Note: the PDK is modified. The flow below ran on IHP SG13G2 with a modified .lib file, in which the cells' delays, pin capacitances and power were randomly rescaled. The results are therefore not those of the original IHP SG13G2. The other PDK files (.lef, .gds, wire RC) are unchanged.

`src/rtl/hbm_sweep_pkg.sv`:
```
// Shared types and helpers for the gate sweep engine: FSM states, pair address
// construction, config legality and amplitude field slicing.
package hbm_sweep_pkg;

  typedef enum logic [1:0] {
    StIdle,
    StRun,
    StDrain,
    StDone
  } sweep_state_t;

  // Helpers work on 32-bit addresses; designs are limited to 32 qubits.
  localparam int unsigned MaxQubits = 32;
  localparam int unsigned AmpHalfW  = 32;

  // Insert a zero at bit t of j: the a0 address of pair j for target t.
  function automatic logic [31:0] pair_base(input logic [31:0] j, input logic [5:0] t);
    logic [31:0] lo_mask;
    lo_mask = (32'd1 << t) - 32'd1;
    return ((j >> t) << (t + 6'd1)) | (j & lo_mask);
  endfunction

  function automatic logic cfg_legal(input int unsigned nq, input int unsigned t,
                                     input int unsigned c, input logic ctrl_en,
                                     input int unsigned max_q);
    return !(nq == 0 || nq > max_q || t >= nq || (ctrl_en && (c >= nq || c == t)));
  endfunction

  function automatic logic [AmpHalfW-1:0] amp_re(input logic [2*AmpHalfW-1:0] a);
    return a[2*AmpHalfW-1:AmpHalfW];
  endfunction

  function automatic logic [AmpHalfW-1:0] amp_im(input logic [2*AmpHalfW-1:0] a);
    return a[AmpHalfW-1:0];
  endfunction

endpackage

```
`src/rtl/hbm_gate_sweeper_if.sv`:
```
// Memory read, PE array and write-back buses of the gate sweeper.
// master = sweeper side, slave = memory channel / PE array side.
interface hbm_gate_sweeper_if #(
  parameter int unsigned N_QUBITS = 30,
  parameter int unsigned AMP_W    = 64
);
  logic                rd_req_valid;
  logic                rd_req_ready;
  logic [N_QUBITS-1:0] rd_req_addr;
  logic                rd_rsp_valid;
  logic [AMP_W-1:0]    rd_rsp_data;

  logic                pe_req_valid;
  logic                pe_req_ready;
  logic [AMP_W-1:0]    pe_req_a0;
  logic [AMP_W-1:0]    pe_req_a1;
  logic                pe_rsp_valid;
  logic                pe_rsp_ready;
  logic [AMP_W-1:0]    pe_rsp_b0;
  logic [AMP_W-1:0]    pe_rsp_b1;

  logic                wr_valid;
  logic                wr_ready;
  logic [N_QUBITS-1:0] wr_addr;
  logic [AMP_W-1:0]    wr_data;

  modport master (
    output rd_req_valid, rd_req_addr,
    input  rd_req_ready, rd_rsp_valid, rd_rsp_data,
    output pe_req_valid, pe_req_a0, pe_req_a1, pe_rsp_ready,
    input  pe_req_ready, pe_rsp_valid, pe_rsp_b0, pe_rsp_b1,
    output wr_valid, wr_addr, wr_data,
    input  wr_ready
  );

  modport slave (
    input  rd_req_valid, rd_req_addr,
    output rd_req_ready, rd_rsp_valid, rd_rsp_data,
    input  pe_req_valid, pe_req_a0, pe_req_a1, pe_rsp_ready,
    output pe_req_ready, pe_rsp_valid, pe_rsp_b0, pe_rsp_b1,
    input  wr_valid, wr_addr, wr_data,
    output wr_ready
  );
endinterface

```
`src/rtl/sync_fifo.sv`:
```
// First-word-fall-through synchronous FIFO; DEPTH must be a power of two >= 2.
// Read data is forced to zero while empty so the consumer sees clean outputs.
module sync_fifo #(
  parameter int unsigned WIDTH = 8,
  parameter int unsigned DEPTH = 4
) (
  input  logic             i_clk,
  input  logic             rst_n,
  input  logic             i_push,
  input  logic [WIDTH-1:0] i_wdata,
  input  logic             i_pop,
  output logic [WIDTH-1:0] o_rdata,
  output logic             o_empty
);
  localparam int unsigned AW = $clog2(DEPTH);

  logic [WIDTH-1:0] r_mem [DEPTH];
  logic [AW-1:0]    r_wptr;
  logic [AW-1:0]    r_rptr;
  logic [AW:0]      r_count;
  logic             w_full;
  logic             w_pop;

  assign o_empty = (r_count == '0);
  assign w_full  = (r_count == (AW+1)'(DEPTH));
  assign w_pop   = i_pop && !o_empty;
  assign o_rdata = o_empty ? '0 : r_mem[r_rptr];

  always_ff @(posedge i_clk or negedge rst_n) begin
    if (!rst_n) begin
      r_wptr  <= '0;
      r_rptr  <= '0;
      r_count <= '0;
    end else begin
      if (i_push) r_wptr <= r_wptr + 1'b1;
      if (w_pop)  r_rptr <= r_rptr + 1'b1;
      if (i_push && !w_pop)      r_count <= r_count + 1'b1;
      else if (w_pop && !i_push) r_count <= r_count - 1'b1;
    end
  end

  always_ff @(posedge i_clk) begin
    if (i_push) r_mem[r_wptr] <= i_wdata;
  end

  // Producers rely on external credit limits; overrunning is a design bug.
  always_ff @(posedge i_clk) begin
    if (rst_n) assert (!(i_push && w_full && !w_pop));
  end

endmodule

```
`src/rtl/hbm_gate_sweeper.sv`:
```
// Gate sweep engine: enumerates target-qubit amplitude pairs, reads both halves,
// hands them to the PE array and writes the results back in place, in order.
module hbm_gate_sweeper
  import hbm_sweep_pkg::*;
#(
  parameter int unsigned N_QUBITS = 30,
  parameter int unsigned AMP_W    = 64,
  parameter int unsigned MAX_OUT  = 4,
  parameter int unsigned QW       = $clog2(N_QUBITS)
) (
  input  logic                pcie_clk,
  input  logic                rst_n,
  input  logic                i_start,
  input  logic [QW:0]         i_cfg_nq,
  input  logic [QW-1:0]       i_cfg_target,
  input  logic [QW-1:0]       i_cfg_ctrl,
  input  logic                i_cfg_ctrl_en,
  output logic                o_busy,
  output logic                o_done,
  output logic                o_err,
  output logic [N_QUBITS-1:0] o_pair_cnt,
  hbm_gate_sweeper_if.master  bus
);
  localparam int unsigned CW = $clog2(MAX_OUT) + 1;
  localparam logic [N_QUBITS-1:0] AllOnes = '1;
  localparam logic [QW:0] NqPlus1 = (QW+1)'(N_QUBITS + 1);

  sweep_state_t        r_state, w_state_next;
  logic [QW:0]         r_nq;
  logic [QW-1:0]       r_t;
  logic [QW-1:0]       r_c;
  logic                r_ctrl_en;
  logic [N_QUBITS-1:0] r_j, w_j_next;
  logic                r_beat, w_beat_next;
  logic [CW-1:0]       r_credits;
  logic [N_QUBITS-1:0] r_pair_cnt;
  logic                r_err, w_err_next;
  logic [AMP_W-1:0]    r_hold;
  logic                r_hold_vld;
  logic                r_wr_full;
  logic                r_wr_phase;
  logic [N_QUBITS-1:0] r_wr_a0;
  logic [AMP_W-1:0]    r_b0;
  logic [AMP_W-1:0]    r_b1;

  logic                w_accept;
  logic                w_addr_push;
  logic                w_credit_inc;
  logic                w_retire;
  logic [QW:0]         w_shamt;
  logic [N_QUBITS-1:0] w_jmax;
  logic [N_QUBITS-1:0] w_a0;
  logic [N_QUBITS-1:0] w_tbit;
  logic                w_skip;
  logic                w_last;
  logic                w_can_issue;
  logic                w_pair_push;
  logic                w_pair_empty;
  logic [2*AMP_W-1:0]  w_pair_dout;
  logic                w_pe_req_hs;
  logic                w_pe_rsp_hs;
  logic                w_wr_hs;
  logic                w_addr_empty;
  logic [N_QUBITS-1:0] w_addr_dout;

  // j runs 0 .. 2^(nq-1)-1
  assign w_shamt     = NqPlus1 - r_nq;
  assign w_jmax      = AllOnes >> w_shamt;
  assign w_a0        = N_QUBITS'(pair_base(32'(r_j), 6'(r_t)));
  assign w_tbit      = N_QUBITS'(1) << r_t;
  assign w_skip      = r_ctrl_en && !w_a0[r_c];
  assign w_last      = (r_j == w_jmax);
  assign w_can_issue = (r_credits < CW'(MAX_OUT));

  always_comb begin
    w_state_next     = r_state;
    w_j_next         = r_j;
    w_beat_next      = r_beat;
    w_err_next       = 1'b0;
    w_accept         = 1'b0;
    w_addr_push      = 1'b0;
    w_credit_inc     = 1'b0;
    bus.rd_req_valid = 1'b0;
    bus.rd_req_addr  = w_a0;
    unique case (r_state)
      StIdle: begin
        if (i_start) begin
          if (cfg_legal(32'(i_cfg_nq), 32'(i_cfg_target), 32'(i_cfg_ctrl), i_cfg_ctrl_en,
                        N_QUBITS)) begin
            w_accept     = 1'b1;
            w_state_next = StRun;
          end else begin
            w_err_next = 1'b1;
          end
        end
      end
      StRun: begin
        if (!r_beat) begin
          if (w_skip) begin
            if (w_last) w_state_next = StDrain;
            else        w_j_next     = r_j + 1'b1;
          end else if (w_can_issue) begin
            bus.rd_req_valid = 1'b1;
            if (bus.rd_req_ready) begin
              w_addr_push  = 1'b1;
              w_credit_inc = 1'b1;
              w_beat_next  = 1'b1;
            end
          end
        end else begin
          bus.rd_req_valid = 1'b1;
          bus.rd_req_addr  = w_a0 | w_tbit;
          if (bus.rd_req_ready) begin
            w_beat_next = 1'b0;
            if (w_last) w_state_next = StDrain;
            else        w_j_next     = r_j + 1'b1;
          end
        end
      end
      StDrain: begin
        if (r_credits == '0 && !r_wr_full) w_state_next = StDone;
      end
      StDone: w_state_next = StIdle;
      default: w_state_next = StIdle;
    endcase
  end

  always_ff @(posedge pcie_clk or negedge rst_n) begin
    if (!rst_n) begin
      r_state   <= StIdle;
      r_nq      <= '0;
      r_t       <= '0;
      r_c       <= '0;
      r_ctrl_en <= 1'b0;
      r_j       <= '0;
      r_beat    <= 1'b0;
      r_err     <= 1'b0;
    end else begin
      r_state <= w_state_next;
      r_err   <= w_err_next;
      if (w_accept) begin
        r_nq      <= i_cfg_nq;
        r_t       <= i_cfg_target;
        r_c       <= i_cfg_ctrl;
        r_ctrl_en <= i_cfg_ctrl_en;
        r_j       <= '0;
        r_beat    <= 1'b0;
      end else begin
        r_j    <= w_j_next;
        r_beat <= w_beat_next;
      end
    end
  end

  always_ff @(posedge pcie_clk or negedge rst_n) begin
    if (!rst_n) begin
      r_credits  <= '0;
      r_pair_cnt <= '0;
    end else begin
      unique case ({w_credit_inc, w_retire})
        2'b10:   r_credits <= r_credits + 1'b1;
        2'b01:   r_credits <= r_credits - 1'b1;
        default: r_credits <= r_credits;
      endcase
      if (w_accept)      r_pair_cnt <= '0;
      else if (w_retire) r_pair_cnt <= r_pair_cnt + 1'b1;
    end
  end

  // Responses arrive in request order: first beat of a pair is a0, second a1.
  assign w_pair_push = bus.rd_rsp_valid && r_hold_vld;

  always_ff @(posedge pcie_clk or negedge rst_n) begin
    if (!rst_n) begin
      r_hold     <= '0;
      r_hold_vld <= 1'b0;
    end else if (bus.rd_rsp_valid) begin
      if (!r_hold_vld) begin
        r_hold     <= bus.rd_rsp_data;
        r_hold_vld <= 1'b1;
      end else begin
        r_hold_vld <= 1'b0;
      end
    end
  end

  sync_fifo #(
    .WIDTH (N_QUBITS),
    .DEPTH (MAX_OUT)
  ) u_addr_fifo (
    .i_clk   (pcie_clk),
    .rst_n   (rst_n),
    .i_push  (w_addr_push),
    .i_wdata (w_a0),
    .i_pop   (w_pe_rsp_hs),
    .o_rdata (w_addr_dout),
    .o_empty (w_addr_empty)
  );

  sync_fifo #(
    .WIDTH (2 * AMP_W),
    .DEPTH (MAX_OUT)
  ) u_pair_fifo (
    .i_clk   (pcie_clk),
    .rst_n   (rst_n),
    .i_push  (w_pair_push),
    .i_wdata ({r_hold, bus.rd_rsp_data}),
    .i_pop   (w_pe_req_hs),
    .o_rdata (w_pair_dout),
    .o_empty (w_pair_empty)
  );

  assign bus.pe_req_valid = !w_pair_empty;
  assign bus.pe_req_a0    = w_pair_dout[2*AMP_W-1:AMP_W];
  assign bus.pe_req_a1    = w_pair_dout[AMP_W-1:0];
  assign w_pe_req_hs      = bus.pe_req_valid && bus.pe_req_ready;

  // Only accept results while a sweep is active, so reset leaves ready low.
  assign bus.pe_rsp_ready = (r_state == StRun || r_state == StDrain) && !r_wr_full
                            && !w_addr_empty;
  assign w_pe_rsp_hs      = bus.pe_rsp_valid && bus.pe_rsp_ready;

  assign bus.wr_valid = r_wr_full;
  assign bus.wr_addr  = r_wr_phase ? (r_wr_a0 | w_tbit) : r_wr_a0;
  assign bus.wr_data  = r_wr_phase ? r_b1 : r_b0;
  assign w_wr_hs      = bus.wr_valid && bus.wr_ready;
  assign w_retire     = w_wr_hs && r_wr_phase;

  always_ff @(posedge pcie_clk or negedge rst_n) begin
    if (!rst_n) begin
      r_wr_full  <= 1'b0;
      r_wr_phase <= 1'b0;
      r_wr_a0    <= '0;
      r_b0       <= '0;
      r_b1       <= '0;
    end else if (w_pe_rsp_hs) begin
      r_wr_full  <= 1'b1;
      r_wr_phase <= 1'b0;
      r_wr_a0    <= w_addr_dout;
      r_b0       <= bus.pe_rsp_b0;
      r_b1       <= bus.pe_rsp_b1;
    end else if (w_wr_hs) begin
      if (!r_wr_phase) r_wr_phase <= 1'b1;
      else             r_wr_full  <= 1'b0;
    end
  end

  assign o_busy     = (r_state == StRun) || (r_state == StDrain);
  assign o_done     = (r_state == StDone);
  assign o_err      = r_err;
  assign o_pair_cnt = r_pair_cnt;

endmodule

```
`src/flat_wrapper.sv`:
```
// flat-port wrapper written by rule: the top's interface ports become plain ports
module hbm_gate_sweeper_flat import hbm_sweep_pkg::*;
#(
  parameter int unsigned N_QUBITS = 30,
  parameter int unsigned AMP_W    = 64,
  parameter int unsigned MAX_OUT  = 4,
  parameter int unsigned QW       = $clog2(N_QUBITS)
)
  (pcie_clk, rst_n, i_start, i_cfg_nq, i_cfg_target, i_cfg_ctrl, i_cfg_ctrl_en, o_busy, o_done, o_err, o_pair_cnt, bus_rd_req_valid, bus_rd_req_addr, bus_rd_req_ready, bus_rd_rsp_valid, bus_rd_rsp_data, bus_pe_req_valid, bus_pe_req_a0, bus_pe_req_a1, bus_pe_rsp_ready, bus_pe_req_ready, bus_pe_rsp_valid, bus_pe_rsp_b0, bus_pe_rsp_b1, bus_wr_valid, bus_wr_addr, bus_wr_data, bus_wr_ready);
  hbm_gate_sweeper_if #(.N_QUBITS(N_QUBITS), .AMP_W(AMP_W)) bus_i ();
  input  logic pcie_clk;
  input  logic rst_n;
  input  logic i_start;
  input  logic [QW:0] i_cfg_nq;
  input  logic [QW-1:0] i_cfg_target;
  input  logic [QW-1:0] i_cfg_ctrl;
  input  logic i_cfg_ctrl_en;
  output logic o_busy;
  output logic o_done;
  output logic o_err;
  output logic [N_QUBITS-1:0] o_pair_cnt;
  output wire logic [$bits(bus_i.rd_req_valid)-1:0] bus_rd_req_valid;
  output wire logic [$bits(bus_i.rd_req_addr)-1:0] bus_rd_req_addr;
  input wire logic [$bits(bus_i.rd_req_ready)-1:0] bus_rd_req_ready;
  input wire logic [$bits(bus_i.rd_rsp_valid)-1:0] bus_rd_rsp_valid;
  input wire logic [$bits(bus_i.rd_rsp_data)-1:0] bus_rd_rsp_data;
  output wire logic [$bits(bus_i.pe_req_valid)-1:0] bus_pe_req_valid;
  output wire logic [$bits(bus_i.pe_req_a0)-1:0] bus_pe_req_a0;
  output wire logic [$bits(bus_i.pe_req_a1)-1:0] bus_pe_req_a1;
  output wire logic [$bits(bus_i.pe_rsp_ready)-1:0] bus_pe_rsp_ready;
  input wire logic [$bits(bus_i.pe_req_ready)-1:0] bus_pe_req_ready;
  input wire logic [$bits(bus_i.pe_rsp_valid)-1:0] bus_pe_rsp_valid;
  input wire logic [$bits(bus_i.pe_rsp_b0)-1:0] bus_pe_rsp_b0;
  input wire logic [$bits(bus_i.pe_rsp_b1)-1:0] bus_pe_rsp_b1;
  output wire logic [$bits(bus_i.wr_valid)-1:0] bus_wr_valid;
  output wire logic [$bits(bus_i.wr_addr)-1:0] bus_wr_addr;
  output wire logic [$bits(bus_i.wr_data)-1:0] bus_wr_data;
  input wire logic [$bits(bus_i.wr_ready)-1:0] bus_wr_ready;
  assign bus_rd_req_valid = bus_i.rd_req_valid;
  assign bus_rd_req_addr = bus_i.rd_req_addr;
  assign bus_i.rd_req_ready = bus_rd_req_ready;
  assign bus_i.rd_rsp_valid = bus_rd_rsp_valid;
  assign bus_i.rd_rsp_data = bus_rd_rsp_data;
  assign bus_pe_req_valid = bus_i.pe_req_valid;
  assign bus_pe_req_a0 = bus_i.pe_req_a0;
  assign bus_pe_req_a1 = bus_i.pe_req_a1;
  assign bus_pe_rsp_ready = bus_i.pe_rsp_ready;
  assign bus_i.pe_req_ready = bus_pe_req_ready;
  assign bus_i.pe_rsp_valid = bus_pe_rsp_valid;
  assign bus_i.pe_rsp_b0 = bus_pe_rsp_b0;
  assign bus_i.pe_rsp_b1 = bus_pe_rsp_b1;
  assign bus_wr_valid = bus_i.wr_valid;
  assign bus_wr_addr = bus_i.wr_addr;
  assign bus_wr_data = bus_i.wr_data;
  assign bus_i.wr_ready = bus_wr_ready;
  hbm_gate_sweeper #(.N_QUBITS(N_QUBITS), .AMP_W(AMP_W), .MAX_OUT(MAX_OUT), .QW(QW)) u_core (.pcie_clk(pcie_clk), .rst_n(rst_n), .i_start(i_start), .i_cfg_nq(i_cfg_nq), .i_cfg_target(i_cfg_target), .i_cfg_ctrl(i_cfg_ctrl), .i_cfg_ctrl_en(i_cfg_ctrl_en), .o_busy(o_busy), .o_done(o_done), .o_err(o_err), .o_pair_cnt(o_pair_cnt), .bus(bus_i));
endmodule
```
`config.mk`:
```
export PLATFORM = ihp-sg13g2
export DESIGN_NAME = hbm_gate_sweeper_flat
export DESIGN_NICKNAME = d
export VERILOG_FILES = /design/src/rtl/hbm_sweep_pkg.sv /design/src/rtl/hbm_gate_sweeper_if.sv /design/src/rtl/sync_fifo.sv /design/src/rtl/hbm_gate_sweeper.sv /design/src/flat_wrapper.sv
export SDC_FILE = /design/constraint.sdc
export NUM_CORES = 1
export LEC_CHECK = 0
export BUFFER_PORTS_ARGS = -buffer_cell sg13g2_buf_2
export CAP_MARGIN = 20
export CORE_MARGIN = 18
export CORE_UTILIZATION = 25
export DETAILED_ROUTE_END_ITERATION = 10
export GPL_ROUTABILITY_DRIVEN = 0
export HOLD_SLACK_MARGIN = 0.03
export LIB_FILES = /design/modified/sg13g2_stdcell_typ_1p20V_25C.lib
export RECOVER_POWER = 100
export SETUP_SLACK_MARGIN = 0.1
export SLEW_MARGIN = 0
export SYNTH_ARGS = -nofsm -noshare
export SYNTH_HDL_FRONTEND = slang
export SYNTH_SLANG_ARGS = --single-unit
```
`constraint.sdc`:
```
create_clock -name pcie_clk -period 3.5 [get_ports pcie_clk]
set_clock_uncertainty 0.05 [all_clocks]
set_input_delay 0.35 -clock pcie_clk [delete_from_list [all_inputs] [get_ports pcie_clk]]
set_output_delay 0.35 -clock pcie_clk [all_outputs]
set_load 0.05 [all_outputs]
```
`ihp-sg13g2_excerpts/config.mk`:
```
# Some lines of ihp-sg13g2/config.mk
# The design's config.mk overrides what is set with ?=.
export DONT_USE_CELLS += \
sg13g2_lgcp_1 \
sg13g2_sighold \
sg13g2_slgcp_1 \
sg13g2_dfrbp_2
export MIN_ROUTING_LAYER    ?= Metal2
export MAX_ROUTING_LAYER    ?= Metal5
```
`ihp-sg13g2_excerpts/tech.lef`:
```
# Some lines of ihp-sg13g2/lef/sg13g2_tech.lef
LAYER Metal1
  TYPE ROUTING ;
  DIRECTION HORIZONTAL ;
  PITCH 0.42 ;
  WIDTH 0.16 ;
END Metal1
LAYER Metal2
  TYPE ROUTING ;
  DIRECTION VERTICAL ;
  PITCH 0.48 ;
  WIDTH 0.20 ;
END Metal2
LAYER Metal3
  TYPE ROUTING ;
  DIRECTION HORIZONTAL ;
  PITCH 0.42 ;
  WIDTH 0.20 ;
END Metal3
LAYER Metal4
  TYPE ROUTING ;
  DIRECTION VERTICAL ;
  PITCH 0.48 ;
  WIDTH 0.20 ;
END Metal4
LAYER Metal5
  TYPE ROUTING ;
  DIRECTION HORIZONTAL ;
  PITCH 0.42 ;
  WIDTH 0.20 ;
END Metal5
# Some lines of ihp-sg13g2/lef/sg13g2_stdcell.lef
SITE CoreSite
  CLASS CORE ;
  SIZE 0.48 BY 3.78 ;
END CoreSite
```
`ihp-sg13g2_excerpts/setRC.tcl`:
```
# Some lines of ihp-sg13g2/setRC.tcl
# Resistance in kohm and capacitance in pF, per um of wire. Final timing uses extracted values instead.
set_layer_rc -layer Metal2 -resistance 2.53519E-03 -capacitance 1.69121E-04
set_layer_rc -layer Metal3 -resistance 1.54329E-03 -capacitance 1.82832E-04
set_layer_rc -layer Metal4 -resistance 6.31424E-04 -capacitance 1.66454E-04
set_layer_rc -layer Metal5 -resistance 6.84051E-04 -capacitance 8.57431E-05
set_wire_rc -signal -resistance 2.07259E-03 -capacitance 1.73072E-04
set_wire_rc -clock -resistance 2.48603E-03 -capacitance 1.44812E-04
```
`ihp-sg13g2_excerpts/modified/cells.lib`:
```
/* modified .lib (not the original values) */
/* An excerpt, not the whole library; the values are the modified ones that the flow read. It holds,
   for a selection of cell families, the type with the most instances after synthesis of run 1. It
   also covers part of the worst setup path after synthesis of run 1. Some of that path's arcs have
   their delay table, with only the index points near the path's slews and loads. Where several
   tables fit an arc's edges, the slowest sets its delay; tables that set no delay on this path are
   left out. Further tables are examples, with their first few index points only. Other cells,
   attributes and tables are omitted. */
/* /design/modified/sg13g2_stdcell_typ_1p20V_25C.lib (modified) */
library (sg13g2_stdcell_typ_1p20V_25C) {
  delay_model : table_lookup;
  capacitive_load_unit (1,pf);
  leakage_power_unit : "1pW";
  time_unit : "1ns";
  voltage_unit : "1V";
  nom_voltage : 1.2;
  power_lut_template (POWER_7x7ds1) {
    variable_1 : input_transition_time;
    variable_2 : total_output_net_capacitance;
  }
  lu_table_template (TIMING_DELAY_7x7ds1) {
    variable_1 : input_net_transition;
    variable_2 : total_output_net_capacitance;
  }
  power_lut_template (passive_POWER_7x1ds1) {
    variable_1 : input_transition_time;
  }
  cell (sg13g2_a21oi_1) {
    area : 9.072;
    cell_leakage_power : 196.9;
    pin (Y) {
      direction : "output";
      function : "!((A1*A2)+B1)";
    }
    pin (A1) {
      direction : "input";
      capacitance : 0.00379754;
    }
    pin (A2) {
      direction : "input";
      capacitance : 0.00384236;
    }
    pin (B1) {
      direction : "input";
      capacitance : 0.00362665;
    }
  }
  cell (sg13g2_a221oi_1) {
    area : 14.5152;
    pin (Y) {
      direction : "output";
      function : "!((A1*A2)+(B1*B2)+C1)";
      timing () {
        related_pin : "A1";
        timing_sense : negative_unate;
        timing_type : combinational;
        when : "(A2 * B1 * !B2 * !C1)";
        cell_rise (TIMING_DELAY_7x7ds1) {
          index_1 ("0.0966, 0.174");
          index_2 ("0.001, 0.0234, 0.039");
          values ( \
            "0.162164, 0.40536, 0.570856", \
            "0.185773, 0.432904, 0.598751" \
          );
        }
      }
    }
    pin (A1) {
      direction : "input";
      capacitance : 0.00373785;
    }
    pin (A2) {
      direction : "input";
      capacitance : 0.00378311;
    }
    pin (B1) {
      direction : "input";
      capacitance : 0.00368491;
    }
    pin (B2) {
      direction : "input";
      capacitance : 0.00380594;
    }
    pin (C1) {
      direction : "input";
      capacitance : 0.00359843;
    }
  }
  cell (sg13g2_and2_1) {
    area : 9.072;
    cell_leakage_power : 127.977;
    pin (X) {
      direction : "output";
      function : "(A*B)";
      timing () {
        related_pin : "A";
        timing_sense : positive_unate;
        timing_type : combinational;
        cell_rise (TIMING_DELAY_7x7ds1) {
          index_1 ("0.0186, 0.0966, 0.174");
          index_2 ("0.001, 0.0234");
          values ( \
            "0.0888387, 0.18101", \
            "0.131973, 0.225448", \
            "0.160279, 0.254861" \
          );
        }
      }
    }
    pin (A) {
      direction : "input";
      capacitance : 0.00261884;
    }
    pin (B) {
      direction : "input";
      capacitance : 0.0026122;
    }
  }
  cell (sg13g2_buf_1) {
    area : 7.2576;
    cell_leakage_power : 167.682;
    pin (X) {
      direction : "output";
      function : "A";
      internal_power () {
        related_pin : "A";
        rise_power (POWER_7x7ds1) {
          index_1 ("0.0186, 0.0966, 0.174");
          index_2 ("0.001, 0.0234, 0.039");
          values ( \
            "0.00742875, 0.00796175, 0.00794806", \
            "0.00707597, 0.00751284, 0.00761268", \
            "0.00712535, 0.00744584, 0.00745705" \
          );
        }
      }
    }
    pin (A) {
      direction : "input";
      capacitance : 0.00334982;
    }
  }
  cell (sg13g2_buf_2) {
    area : 9.072;
    pin (X) {
      direction : "output";
      function : "A";
      timing () {
        related_pin : "A";
        timing_sense : positive_unate;
        timing_type : combinational;
        cell_fall (TIMING_DELAY_7x7ds1) {
          index_1 ("0.0186, 0.0966, 0.174");
          index_2 ("0.001, 0.0468, 0.078");
          values ( \
            "0.0531115, 0.106634, 0.137204", \
            "0.084676, 0.13933, 0.169974", \
            "0.105428, 0.161739, 0.192516" \
          );
        }
      }
    }
    pin (A) {
      direction : "input";
      capacitance : 0.0038765;
    }
  }
  cell (sg13g2_buf_4) {
    area : 14.5152;
    pin (X) {
      direction : "output";
      function : "A";
      timing () {
        related_pin : "A";
        timing_sense : positive_unate;
        timing_type : combinational;
        cell_rise (TIMING_DELAY_7x7ds1) {
          index_1 ("0.0186, 0.0966, 0.174");
          index_2 ("0.001, 0.0936");
          values ( \
            "0.0616505, 0.127431", \
            "0.0979289, 0.164738", \
            "0.1236, 0.192561" \
          );
        }
      }
    }
    pin (A) {
      direction : "input";
      capacitance : 0.00547918;
    }
  }
  cell (sg13g2_dfrbpq_1) {
    area : 48.9888;
    cell_leakage_power : 479.885;
    pin (Q) {
      direction : "output";
      function : "IQ";
      timing () {
        related_pin : "CLK";
        timing_sense : non_unate;
        timing_type : rising_edge;
        cell_fall (TIMING_DELAY_7x7ds1) {
          index_1 ("0.0186, 0.0966, 0.174");
          index_2 ("0.0234, 0.039");
          values ( \
            "0.250942, 0.292477", \
            "0.296224, 0.337924", \
            "0.326528, 0.368183" \
          );
        }
      }
    }
    pin (CLK) {
      direction : "input";
      capacitance : 0.00398834;
      internal_power () {
        rise_power (passive_POWER_7x1ds1) {
          index_1 ("0.0186, 0.0966");
          values ( \
            "0.0164597, 0.0158841" \
          );
        }
      }
    }
    pin (D) {
      direction : "input";
      capacitance : 0.00204425;
    }
    pin (RESET_B) {
      direction : "input";
      capacitance : 0.00732479;
    }
    ff (IQ,IQN) {
      clear : "RESET_B'";
      clocked_on : "CLK";
      next_state : "D";
    }
  }
  cell (sg13g2_inv_1) {
    area : 5.4432;
    cell_leakage_power : 71.1936;
    pin (Y) {
      direction : "output";
      function : "!(A)";
      timing () {
        related_pin : "A";
        timing_sense : negative_unate;
        timing_type : combinational;
        cell_rise (TIMING_DELAY_7x7ds1) {
          index_1 ("0.0186, 0.0966");
          index_2 ("0.001, 0.0234");
          values ( \
            "0.0242663, 0.100178", \
            "0.0470034, 0.150307" \
          );
        }
      }
    }
    pin (A) {
      direction : "input";
      capacitance : 0.00372769;
    }
  }
  cell (sg13g2_mux2_1) {
    area : 18.144;
    cell_leakage_power : 293.143;
    pin (X) {
      direction : "output";
      function : "(!S*A0)+(S*A1)";
      timing () {
        related_pin : "S";
        timing_sense : negative_unate;
        timing_type : combinational;
        when : "(A0 * !A1)";
        cell_rise (TIMING_DELAY_7x7ds1) {
          index_1 ("0.0186, 0.0966, 0.174");
          index_2 ("0.001, 0.0234, 0.039");
          values ( \
            "0.108628, 0.173716, 0.214778", \
            "0.139931, 0.205116, 0.246192", \
            "0.159399, 0.224559, 0.26556" \
          );
        }
      }
      internal_power () {
        related_pin : "S";
        rise_power (POWER_7x7ds1) {
          index_1 ("0.0186, 0.0966");
          index_2 ("0.001, 0.0234");
          values ( \
            "0.00989368, 0.0103085", \
            "0.00979412, 0.0101879" \
          );
        }
      }
    }
    pin (A0) {
      direction : "input";
      capacitance : 0.00325324;
    }
    pin (A1) {
      direction : "input";
      capacitance : 0.00337499;
    }
    pin (S) {
      direction : "input";
      capacitance : 0.00590886;
    }
  }
  cell (sg13g2_nand2_1) {
    area : 7.2576;
    cell_leakage_power : 68.2463;
    pin (Y) {
      direction : "output";
      function : "!(A*B)";
    }
    pin (A) {
      direction : "input";
      capacitance : 0.00447319;
    }
    pin (B) {
      direction : "input";
      capacitance : 0.00461609;
    }
  }
  cell (sg13g2_nand4_1) {
    area : 10.8864;
    pin (Y) {
      direction : "output";
      function : "!(A*B*C*D)";
      timing () {
        related_pin : "B";
        timing_sense : negative_unate;
        timing_type : combinational;
        cell_rise (TIMING_DELAY_7x7ds1) {
          index_1 ("0.0966, 0.174");
          index_2 ("0.001, 0.0234");
          values ( \
            "0.0868362, 0.200349", \
            "0.109943, 0.25154" \
          );
        }
      }
    }
    pin (A) {
      direction : "input";
      capacitance : 0.0044501;
    }
    pin (B) {
      direction : "input";
      capacitance : 0.00466603;
    }
    pin (C) {
      direction : "input";
      capacitance : 0.00469506;
    }
    pin (D) {
      direction : "input";
      capacitance : 0.00464898;
    }
  }
  cell (sg13g2_nor2_1) {
    area : 7.2576;
    cell_leakage_power : 98.679;
    pin (Y) {
      direction : "output";
      function : "!(A+B)";
    }
    pin (A) {
      direction : "input";
      capacitance : 0.00367922;
    }
    pin (B) {
      direction : "input";
      capacitance : 0.00353206;
    }
  }
  cell (sg13g2_nor4_1) {
    area : 10.8864;
    pin (Y) {
      direction : "output";
      function : "!(A+B+C+D)";
      timing () {
        related_pin : "A";
        timing_sense : negative_unate;
        timing_type : combinational;
        cell_rise (TIMING_DELAY_7x7ds1) {
          index_1 ("0.0186, 0.0966");
          index_2 ("0.001, 0.0234");
          values ( \
            "0.127457, 0.420862", \
            "0.155277, 0.44954" \
          );
        }
      }
    }
    pin (A) {
      direction : "input";
      capacitance : 0.00361397;
    }
    pin (B) {
      direction : "input";
      capacitance : 0.00363363;
    }
    pin (C) {
      direction : "input";
      capacitance : 0.00359652;
    }
    pin (D) {
      direction : "input";
      capacitance : 0.00342743;
    }
  }
  cell (sg13g2_o21ai_1) {
    area : 9.072;
    cell_leakage_power : 188.694;
    pin (Y) {
      direction : "output";
      function : "!((A1+A2)*B1)";
      timing () {
        related_pin : "A1";
        timing_sense : negative_unate;
        timing_type : combinational;
        cell_rise (TIMING_DELAY_7x7ds1) {
          index_1 ("0.0186, 0.0966");
          index_2 ("0.001, 0.0234");
          values ( \
            "0.0541416, 0.181138", \
            "0.0772321, 0.207386" \
          );
        }
      }
    }
    pin (A1) {
      direction : "input";
      capacitance : 0.00475389;
    }
    pin (A2) {
      direction : "input";
      capacitance : 0.00471025;
    }
    pin (B1) {
      direction : "input";
      capacitance : 0.00452558;
    }
  }
  cell (sg13g2_or2_1) {
    area : 9.072;
    cell_leakage_power : 170.045;
    pin (X) {
      direction : "output";
      function : "(A+B)";
      timing () {
        related_pin : "A";
        timing_sense : positive_unate;
        timing_type : combinational;
        cell_rise (TIMING_DELAY_7x7ds1) {
          index_1 ("0.0186, 0.0966, 0.174");
          index_2 ("0.001, 0.0234");
          values ( \
            "0.057494, 0.124788", \
            "0.095401, 0.163229", \
            "0.119847, 0.188561" \
          );
        }
      }
    }
    pin (A) {
      direction : "input";
      capacitance : 0.00345625;
    }
    pin (B) {
      direction : "input";
      capacitance : 0.00321597;
    }
  }
  cell (sg13g2_tiehi) {
    area : 7.2576;
    cell_leakage_power : 69.0987;
    pin (L_HI) {
      direction : "output";
      function : "1";
    }
  }
  cell (sg13g2_xnor2_1) {
    area : 14.5152;
    cell_leakage_power : 336.947;
    pin (Y) {
      direction : "output";
      function : "!(A^B)";
      timing () {
        related_pin : "A";
        timing_sense : non_unate;
        timing_type : combinational;
        cell_rise (TIMING_DELAY_7x7ds1) {
          index_1 ("0.0186, 0.0966");
          index_2 ("0.001, 0.0234");
          values ( \
            "0.056028, 0.192007", \
            "0.0843959, 0.22514" \
          );
        }
      }
    }
    pin (A) {
      direction : "input";
      capacitance : 0.00708346;
    }
    pin (B) {
      direction : "input";
      capacitance : 0.00641127;
    }
  }
}
```
The following results are with the modified .lib, not the original.
# Cells and area after synthesis of run 1, for the excerpt's cell types
synth_cells_by_type:
  columns: ["cell_type", "count", "area_um2"]
  rows:
  - ["dfrbpq_1", 955, 46784.3]
  - ["mux2_1", 855, 15513.1]
  - ["buf_1", 323, 2344.2]
  - ["nand2_1", 275, 1995.8]
  - ["o21ai_1", 256, 2322.4]
  - ["and2_1", 199, 1805.3]
  - ["nor2_1", 191, 1386.2]
  - ["a21oi_1", 97, 880.0]
  - ["buf_2", 56, 508.0]
  - ["a221oi_1", 51, 740.3]
  - ["inv_1", 49, 266.7]
  - ["xnor2_1", 48, 696.7]
  - ["nand4_1", 42, 457.2]
  - ["buf_4", 30, 435.5]
  - ["nor4_1", 17, 185.1]
  - ["or2_1", 17, 154.2]
  - ["tiehi", 1, 7.3]
  - ["types not in the excerpt (20)", 625, 12403.5]
  - ["all cells", 4087, 88885.9]

# Cell delays on the worst setup path before layout of run 1
# OpenSTA, ideal clock, no wires.
synth_launch:
  path_type: "register -> output"
  launch_clk_at_ns: 0.0000
synth_path_arcs:
  columns: ["cell_type", "pins", "edges", "input_slew_ns", "fanout", "load_pF", "cell_delay_ns"]
  rows:
  - ["dfrbpq_1", "CLK->Q", "rise->fall", 0.0000, 1, 0.0248, 0.2439]
  - ["buf_16", "A->X", "fall->fall", 0.0995, 8, 0.0634, 0.0978]
  - ["buf_16", "A->X", "fall->fall", 0.0264, 10, 0.0646, 0.0680]
  - ["mux2_1", "S->X", "fall->rise", 0.0245, 1, 0.0057, 0.1247]
  - ["buf_4", "A->X", "rise->rise", 0.0409, 6, 0.0202, 0.0857]
  - ["nor2_1", "B->Y", "rise->fall", 0.0332, 2, 0.0073, 0.0459]
  - ["nor4_1", "A->Y", "fall->rise", 0.0451, 2, 0.0087, 0.2382]
  - ["a221oi_1", "A2->Y", "rise->fall", 0.2288, 1, 0.0038, 0.1678]
  - ["buf_2", "A->X", "fall->fall", 0.1147, 5, 0.0184, 0.1105]
  - ["a221oi_1", "A2->Y", "fall->rise", 0.0380, 1, 0.0057, 0.2018]
  - ["buf_4", "A->X", "rise->rise", 0.1698, 7, 0.0304, 0.1440]
  - ["nand3_1", "C->Y", "rise->fall", 0.0461, 2, 0.0080, 0.1578]
  - ["nand4_1", "B->Y", "fall->rise", 0.1553, 1, 0.0092, 0.1538]
  - ["nand2_2", "B->Y", "rise->fall", 0.1175, 6, 0.0267, 0.1840]
  - ["a221oi_1", "A1->Y", "fall->rise", 0.1461, 2, 0.0087, 0.2617]
  - ["nand2_1", "B->Y", "rise->fall", 0.2128, 1, 0.0037, 0.1370]
  - ["a221oi_1", "B2->Y", "fall->rise", 0.0828, 1, 0.0039, 0.1890]
  - ["buf_2", "A->X", "rise->rise", 0.1455, 8, 0.0338, 0.1396]
  - ["a21oi_1", "A2->Y", "rise->fall", 0.0708, 1, 0.0034, 0.0887]
  - ["nor2b_1", "A->Y", "fall->rise", 0.0553, 1, 0.0500, 0.3721]
synth_capture:
  arrival_time_ns: 3.2122
  required_time_ns: 3.1000
  slack_ns: -0.1122

The following results are with the modified .lib, not the original.
==> metrics.cfg, run 1 <==
[outcome]
outcome = finished with violations
failed_checks = fanout limit, setup timing

[setup_path]
crit_path_end_kind = flip-flop
rrSetupSlack_ns = -0.83
cp-startpoint = u_core.r_t[0]$_DFFE_PN0P_
cp_common_cell = buf_8
rr_endpoint = u_core.u_addr_fifo.r_mem[3][20]$_DFFE_PP_
crit_arrival_ns = 4.54
required_ns = 3.71
slowest_stage = a221oi_1
crit_path_max_fanout = 8
reg2reg_depth = 30
crit_path_end = u_core.u_addr_fifo.r_mem[3][20]$_DFFE_PP_
critPathMaxStageDelay_ns = 0.32
cp-start-kind = flip-flop
path_class = flip-flop to flip-flop
r2r-start = u_core.r_t[0]$_DFFE_PN0P_

[drt]
wl_mm = 222
drt_iter0_markers = 2422
num_vias = 38700
antenna_left = 0
dr.pass1.iters = 5
drc = 0
vias_per_cell = 6.21
wl_per_cell_um = 35.6

[placement]
port_buffers = 505
place_inst = 5772
place_area_mm2 = 0.103
hpwlAfterDp_mm = 174
dp_slack_ns = -0.593

[timing]
fmax_ghz = 0.231
fin_crit_ns = 4.33
slew_headroom_pct = 53.4
fanout_violations = 1
hold_viol_final = 0
setup_slack_ns = -0.831
setup_violations = 169
finalMaxSlewViolations = 0
tightestPinTransition_ns = 1.17
rsz0062_at_grt = true
finalSetupTns_ns = -108.09
fin_crit_sh_pct = 124

[synthesis]
synth_cell_types = 37
ys_seq_area_share_pct = 52.6
synth_most_common_cell = dfrbpq_1
ys_seq_elements = 955
synth_area_mm2 = 0.0889
ys.flop_type = dfrbpq_1
syn_area_per_cell_um2 = 21.7
synth_area_leaders = dfrbpq_1 53%, mux2_1 17%, mux4_1 8.4%, buf_1 2.6%, o21ai_1 2.6%
yosys.area.top_type = dfrbpq_1
synthCells = 4087
ys_top_cells_by_count = 955 x dfrbpq_1, 855 x mux2_1, 323 x buf_1, 275 x nand2_1, 256 x o21ai_1
synth_top_area_share_pct = 52.6
synth_warnings = 1

[floorplanning]
die_height_um = 632
die_area_mm2 = 0.400
tap_cells = 0
num_io_pins = 506
initial_utilization_pct = 25.1
rows = 157
die_w_um = 632
fp.coreArea_mm2 = 0.354

[global_routing]
antenna_found_initial = 2
grt_max_degree = 17
grt_first_pass_wirelength_mm = 324
grt_pass1_vias = 41060
grt.total_usage_pct = 6.96
grt-ovfl-total = 0

[clocking]
cts_sinks = 955
clockRootBuffer = buf_16
clock_latency_ns = 0.44
cts-buffers-inserted = 169
clock_path_buffers = 4
tritoncts = built
h-tree-depth = 5
clk_pin_slew_ns = 0.03

[layout]
fin_cells = 6234
area_growth_pct = 28.9
nets = 6442
post-route-cell-area_mm2 = 0.115
drive_gt1_share_pct = 11.6

[run]
maxCapViolCount = 0

[power_and_ir_drop]
total_power_uw = 77400
p_per_area_mw_per_mm2 = 676
power_leakage_uw = 18.9
peakVddDrop_uv = 16200

[hold_path]
hold_path_class = input pin to flip-flop

[area by class of cell]
cell class / instances / area, um2
Antenna cell: 1 / 5.44
Clock buffer: 178 / 8040
Timing Repair Buffer: 1760 / 16500
Tie cell: 632 / 4590
Multi-Input combinational cell: 2657 / 38400
Fill cell: 22216 / 239000
Clock inverter: 1 / 10.9
Sequential cell: 955 / 46800
Inverter: 50 / 276
[worst max-delay path: cells and delay by family (launching register included)]
family / cells / cell delay [ns]
flops: 1 / 0.24
simple gates: 5 / 0.90
compound gates: 6 / 1.16
buf+inv: 17 / 1.41
mux: 2 / 0.38
[kinds of logic after synthesis]
group                  synth area share (%)
multiplexers                           25.9
AND/OR/NAND/NOR                        10.0
flip-flops                             52.6
AO/OA/AOI/OAI                          5.79
buffers and inverters                  4.45
XOR/XNOR                               1.21
other                               0.00817
[through the flow]
| stage | utilization [%] | hold slack, ns |
|---|---|---|
| CTS | 32.5 | 0.0315 |
| finish | 32.4 | 0.163 |
| global placement | 29.0 | 0.286 |
| global route | 32.4 | 0.0318 |
| floorplan | - | 0.269 |
| detailed placement | 29.0 | 0.293 |
[flip-flops by register name (all words and copies together), names as in the netlist, 6 cells and up]
name	flops
u_core.u_pair_fifo.r_mem	512
u_core.u_addr_fifo.r_mem	120
u_core.r_b1	64
u_core.o_pair_cnt	30
u_core.r_wr_a0	30
u_core.r_j	30
u_core.r_b0	64
u_core.r_hold	64
u_core.r_nq	6
[metal layers]
layer	share of wire [%]	global-route usage [%]	routed length, um	vias to the layer above
Metal5	0.54	0.0598	1190	-
Metal4	4.6	0.229	10100	90
Metal3	47	11.9	103000	1261
Metal2	48	16.0	107000	18123
Metal1	-	-	-	19226
[repair_timing]
item,in CTS,in global routing
gates resized for setup,92,30
setup buffers,60,13
hold endpoints to repair,461,1
hold buffers,208,1
setup endpoints to repair,190,192
pin swaps,40,28
[report_power, final]
group	internal, uW	switching (uW)
clock	9620	4720
combinational	12500	15800
sequential	32400	2340
[layout by cell type, fill, tap and decap left out, types with 186 or more instances in the layout]
| cell | n |
|---|---|
| mux4_1 | 197 |
| buf_1 | 1082 |
| tiehi | 632 |
| dlygate4sd3_1 | 209 |
| buf_2 | 380 |
| o21ai_1 | 256 |
| dfrbpq_1 | 953 |
| mux2_1 | 847 |
| nor2_1 | 186 |
| nand2_1 | 260 |
| and2_1 | 192 |
[worst min path at each step]
stage,start,endpoint,cells after the start
2_1_floorplan,u_core.u_addr_fifo.r_count[2]$_DFFE_PN0P_,u_core.u_addr_fifo.r_count[2]$_DFFE_PN0P_,1
3_3_place_gp,u_core.u_addr_fifo.r_count[2]$_DFFE_PN0P_,u_core.u_addr_fifo.r_count[2]$_DFFE_PN0P_,1
3_5_place_dp,u_core.u_addr_fifo.r_count[2]$_DFFE_PN0P_,u_core.u_addr_fifo.r_count[2]$_DFFE_PN0P_,1
4_1_cts,i_cfg_nq[2],u_core.r_nq[2]$_DFFE_PN0P_,2
5_1_grt,bus_pe_rsp_b1[49],u_core.r_b1[49]$_DFFE_PN0P_,2
6_report,bus_pe_rsp_b1[49],u_core.r_b1[49]$_DFFE_PN0P_,2
No activity file was read; power rests on OpenSTA's default activity.
==> inputs of run 2 (changes only) <==
- ABC_AREA: default -> 1
The following results are with the modified .lib, not the original.
==> run 2 against run 1 <==
Net effect: the flow still finishes with violations (fanout limit, setup timing); clock-buffer cell count up 2; critical path depth up 7; hold slack worse by 0.025 ns; synthesized cell count up 43%; via count up 21%; first-iteration DRC count up 24%; sequential share of layout area down 0.85 points; setup slack better by 0.40 ns; fmax up 10%; register-to-register slack better by 0.40 ns; largest cell class unchanged; largest power group unchanged; wire length up 8.2%; combinational power up 3%.
==> metrics.cfg, run 2 <==
[layout]
n_fill_cell = 22520  ; +1.4%
fin_cells = 8042  ; +29%
drive_gt1_share_pct = 13.2  ; +1.6 points
post-route-cell-area_mm2 = 0.117  ; +2.1%
mostFrequentLayoutCells = 1153 x buf_1, 1072 x o21ai_1, 950 x dfrbpq_1, 877 x nor2_1, 647 x inv_1
largest_reg_flops = 512  ; unchanged
mostFrequentLayoutCell = buf_1
regMostFlops = u_core.u_pair_fifo.r_mem
area_growth_pct = 33.1
nets = 8249  ; +28%
reg_top3 = u_core.u_pair_fifo.r_mem (512), u_core.u_addr_fifo.r_mem (120)

[setup_path]
crit_arrival_ns = 4.13  ; -0.41 ns
critPathMaxStageDelay_ns = 0.23  ; -0.09 ns
crit_path_end = u_core.u_addr_fifo.r_mem[2][26]$_DFFE_PP_
reg2reg_depth = 37  ; +23%
crit_path_end_kind = flip-flop
cp-start-kind = flip-flop
path_class = flip-flop to flip-flop
cp-startpoint = u_core.r_t[0]$_DFFE_PN0P_
crit_path_max_fanout = 8  ; unchanged
cp_common_cell = o21ai_1
rr_endpoint = u_core.u_addr_fifo.r_mem[2][26]$_DFFE_PP_
slowest_stage = dfrbpq_2
required_ns = 3.70  ; about the same
r2r-start = u_core.r_t[0]$_DFFE_PN0P_
rrSetupSlack_ns = -0.43  ; +0.40 ns

[global_routing]
grt_first_pass_wirelength_mm = 349  ; +7.7%
grt-ovfl-total = 0  ; unchanged
antenna_found_initial = 4  ; +2
grt.total_usage_pct = 7.52  ; +0.56 points
grt_pass1_vias = 46546  ; +13%
grt_max_degree = 17  ; unchanged

[timing]
fanout_violations = 1  ; unchanged
fin_crit_sh_pct = 112  ; -11 points
hold_viol_final = 0  ; unchanged
setup_slack_ns = -0.429  ; +0.402 ns
finalMaxSlewViolations = 0  ; unchanged
fmax_ghz = 0.254  ; +10%
slew_headroom_pct = 69.5  ; +16 points
tightestPinTransition_ns = 0.765  ; -0.405 ns
rsz0062_at_grt = true
fin_crit_ns = 3.93  ; -0.402 ns
setup_violations = 170  ; +0.59%

[synthesis]
synth.area.mux_share_pct = 4.07  ; -22 points
synth_xor_area_share_pct = 0.677  ; -0.53 points
ys_seq_elements = 955  ; unchanged
synth_area_leaders = dfrbpq_1 53%, o21ai_1 11%, nor2_1 8.3%, a21oi_1 7.0%, inv_1 4.2%
syn_area_per_cell_um2 = 15.0  ; -31%
synthCells = 5856  ; +43%
ys.flop_type = dfrbpq_1
synth_warnings = 1  ; unchanged
ys_seq_area_share_pct = 53.2  ; +0.59 points
synth_top_area_share_pct = 53.2  ; +0.59 points
synth_compound_area_share_pct = 18.5  ; +13 points
synth_cell_types = 32  ; -14%
yosys.area.top_type = dfrbpq_1
ys_top_cells_by_count = 1072 x o21ai_1, 1007 x nor2_1, 955 x dfrbpq_1, 676 x a21oi_1, 675 x inv_1
synth_area_mm2 = 0.0879  ; -1.1%
synthSimpleGateAreaFrac_pct = 15.5  ; +5.5 points
synth_most_common_cell = o21ai_1
synth_comb_area_leader = compound AO/OA/AOI/OAI gates

[outcome]
failed_checks = fanout limit, setup timing
outcome = finished with violations

[clocking]
cts_sinks = 955  ; unchanged
cts-buffers-inserted = 169  ; unchanged
clk_pin_slew_ns = 0.02  ; about the same
h-tree-depth = 5  ; unchanged
tritoncts = built
clock_latency_ns = 0.41  ; -0.03 ns
clockRootBuffer = buf_16
clock_path_buffers = 4  ; unchanged

[drt]
wl_mm = 240  ; +8.2%
wl_metal2_mm = 115  ; +7.5%
antenna_left = 0  ; unchanged
drc = 0  ; unchanged
wl_metal3_mm = 111  ; +7.5%
wl_per_cell_um = 29.9  ; -16%
drt_iter0_markers = 3000  ; +24%
vias_per_cell = 5.83  ; -6.1%
dr.pass1.iters = 5  ; unchanged
wl_metal4_mm = 13.5  ; +34%
num_vias = 46894  ; +21%

[power_and_ir_drop]
peakVddDrop_uv = 16500  ; +1.8%
power_leakage_uw = 18.3  ; -2.8%
p_per_area_mw_per_mm2 = 664  ; -1.7%

[floorplanning]
die_height_um = 629  ; -0.53%
num_io_pins = 506  ; unchanged
rows = 156  ; -0.64%
die_area_mm2 = 0.396  ; -1.1%
die_w_um = 629  ; -0.53%
initial_utilization_pct = 25.2  ; about the same
fp.coreArea_mm2 = 0.349  ; -1.2%
tap_cells = 0  ; unchanged

[placement]
port_buffers = 505  ; unchanged
place_inst = 7552  ; +31%
hpwlAfterDp_mm = 184  ; +5.8%
place_area_mm2 = 0.102  ; -0.79%

[run]
maxCapViolCount = 0  ; unchanged

[hold_path]
hold_path_class = input pin to flip-flop
whs_path_depth = 3  ; +1

-- run 2: cell types whose count changed in the layout (fill, tap and decap cells not counted), sizes merged, moves of 222 or more --
cell and change:
nor2 +822, o21ai +816, mux2 -658, inv +632, a21oi +578, nand2 +222
-- run 2: how the worst min path moves through the flow --
| stage | slack [ns] | from | endpoint |
|---|---|---|---|
| 2_1_floorplan | 0.27 | u_core.u_pair_fifo.r_count[2]$_DFFE_PN0P_ | u_core.u_pair_fifo.r_count[2]$_DFFE_PN0P_ |
| 3_3_place_gp | 0.28 | u_core.u_pair_fifo.r_count[2]$_DFFE_PN0P_ | u_core.u_pair_fifo.r_count[2]$_DFFE_PN0P_ |
| 3_5_place_dp | 0.29 | u_core.u_addr_fifo.r_count[2]$_DFFE_PN0P_ | u_core.u_addr_fifo.r_count[2]$_DFFE_PN0P_ |
| 4_1_cts | 0.03 | bus_rd_rsp_data[39] | u_core.r_hold[39]$_DFFE_PN0P_ |
| 5_1_grt | 0.04 | i_cfg_ctrl[3] | u_core.r_c[3]$_DFFE_PN0P_ |
| 6_report | 0.14 | bus_rd_rsp_data[44] | u_core.u_pair_fifo.r_mem[3][44]$_DFFE_PP_ |
-- run 2: routing by layer --
metal   track usage, %  vias up  share of wire, %
Metal1               -    23620                 -
Metal2            17.2    21620                48
Metal3            12.8     1614                46
Metal4           0.477       40               5.6
Metal5          0.0339        -             0.075
-- run 2: logic make-up after synthesis --
| family | Yosys count |
|---|---|
| XOR/XNOR | 41 |
| flip-flops | 955 |
| other | 1 |
| buffers and inverters | 1104 |
| AND/OR/NAND/NOR | 1775 |
| AO/OA/AOI/OAI | 1783 |
| multiplexers | 197 |
-- run 2: final cells by class --
type	count	area [um2]	area share (%)
Antenna cell	1	5.44	0.00465
Clock buffer	180	8070	6.90
Inverter	683	3860	3.30
Multi-Input combinational cell	3796	35600	30.4
Sequential cell	955	46800	40.0
Tie cell	632	4590	3.92
Timing Repair Buffer	1795	18100	15.5
-- run 2: report_power, final --
group          switching [uW]  internal [uW]
Combinational           19600           9710
Sequential               1980          32000
Clock                    4760           9650
-- run 2: repair_timing --
item	4_1_cts	5_1_grt
cloned	0	0
hold endpoints to repair	214	6
pin swaps	50	73
resized for setup	371	271
hold buffers	171	5
setup endpoints to repair	194	200
setup buffers	89	44
-- run 2: through the flow --
| stage | utilization [%] | hold slack, ns | setup slack (ns) | setup TNS (ns) | total power (uW) |
|---|---|---|---|---|---|
| after CTS | 33.1 | 0.0316 | -0.320 | -29.67 | 77200 |
| final | 33.5 | 0.138 | -0.429 | -56.65 | 77700 |
| after floorplan | - | 0.269 | -0.00306 | -0.00306 | 50800 |
| after global routing | 33.5 | 0.0399 | -0.655 | -97.54 | 80800 |
| after global placement | 29.1 | 0.284 | -0.431 | -58.05 | 60500 |
| after detailed placement | 29.1 | 0.291 | -0.554 | -74.25 | 60800 |
-- run 2: critical path: cells and delay by family, from the launching register on --
family	cells	cell delay, ns
simple gates	14	1.31
buf+inv	13	1.13
flops	1	0.23
compound gates	10	1.03
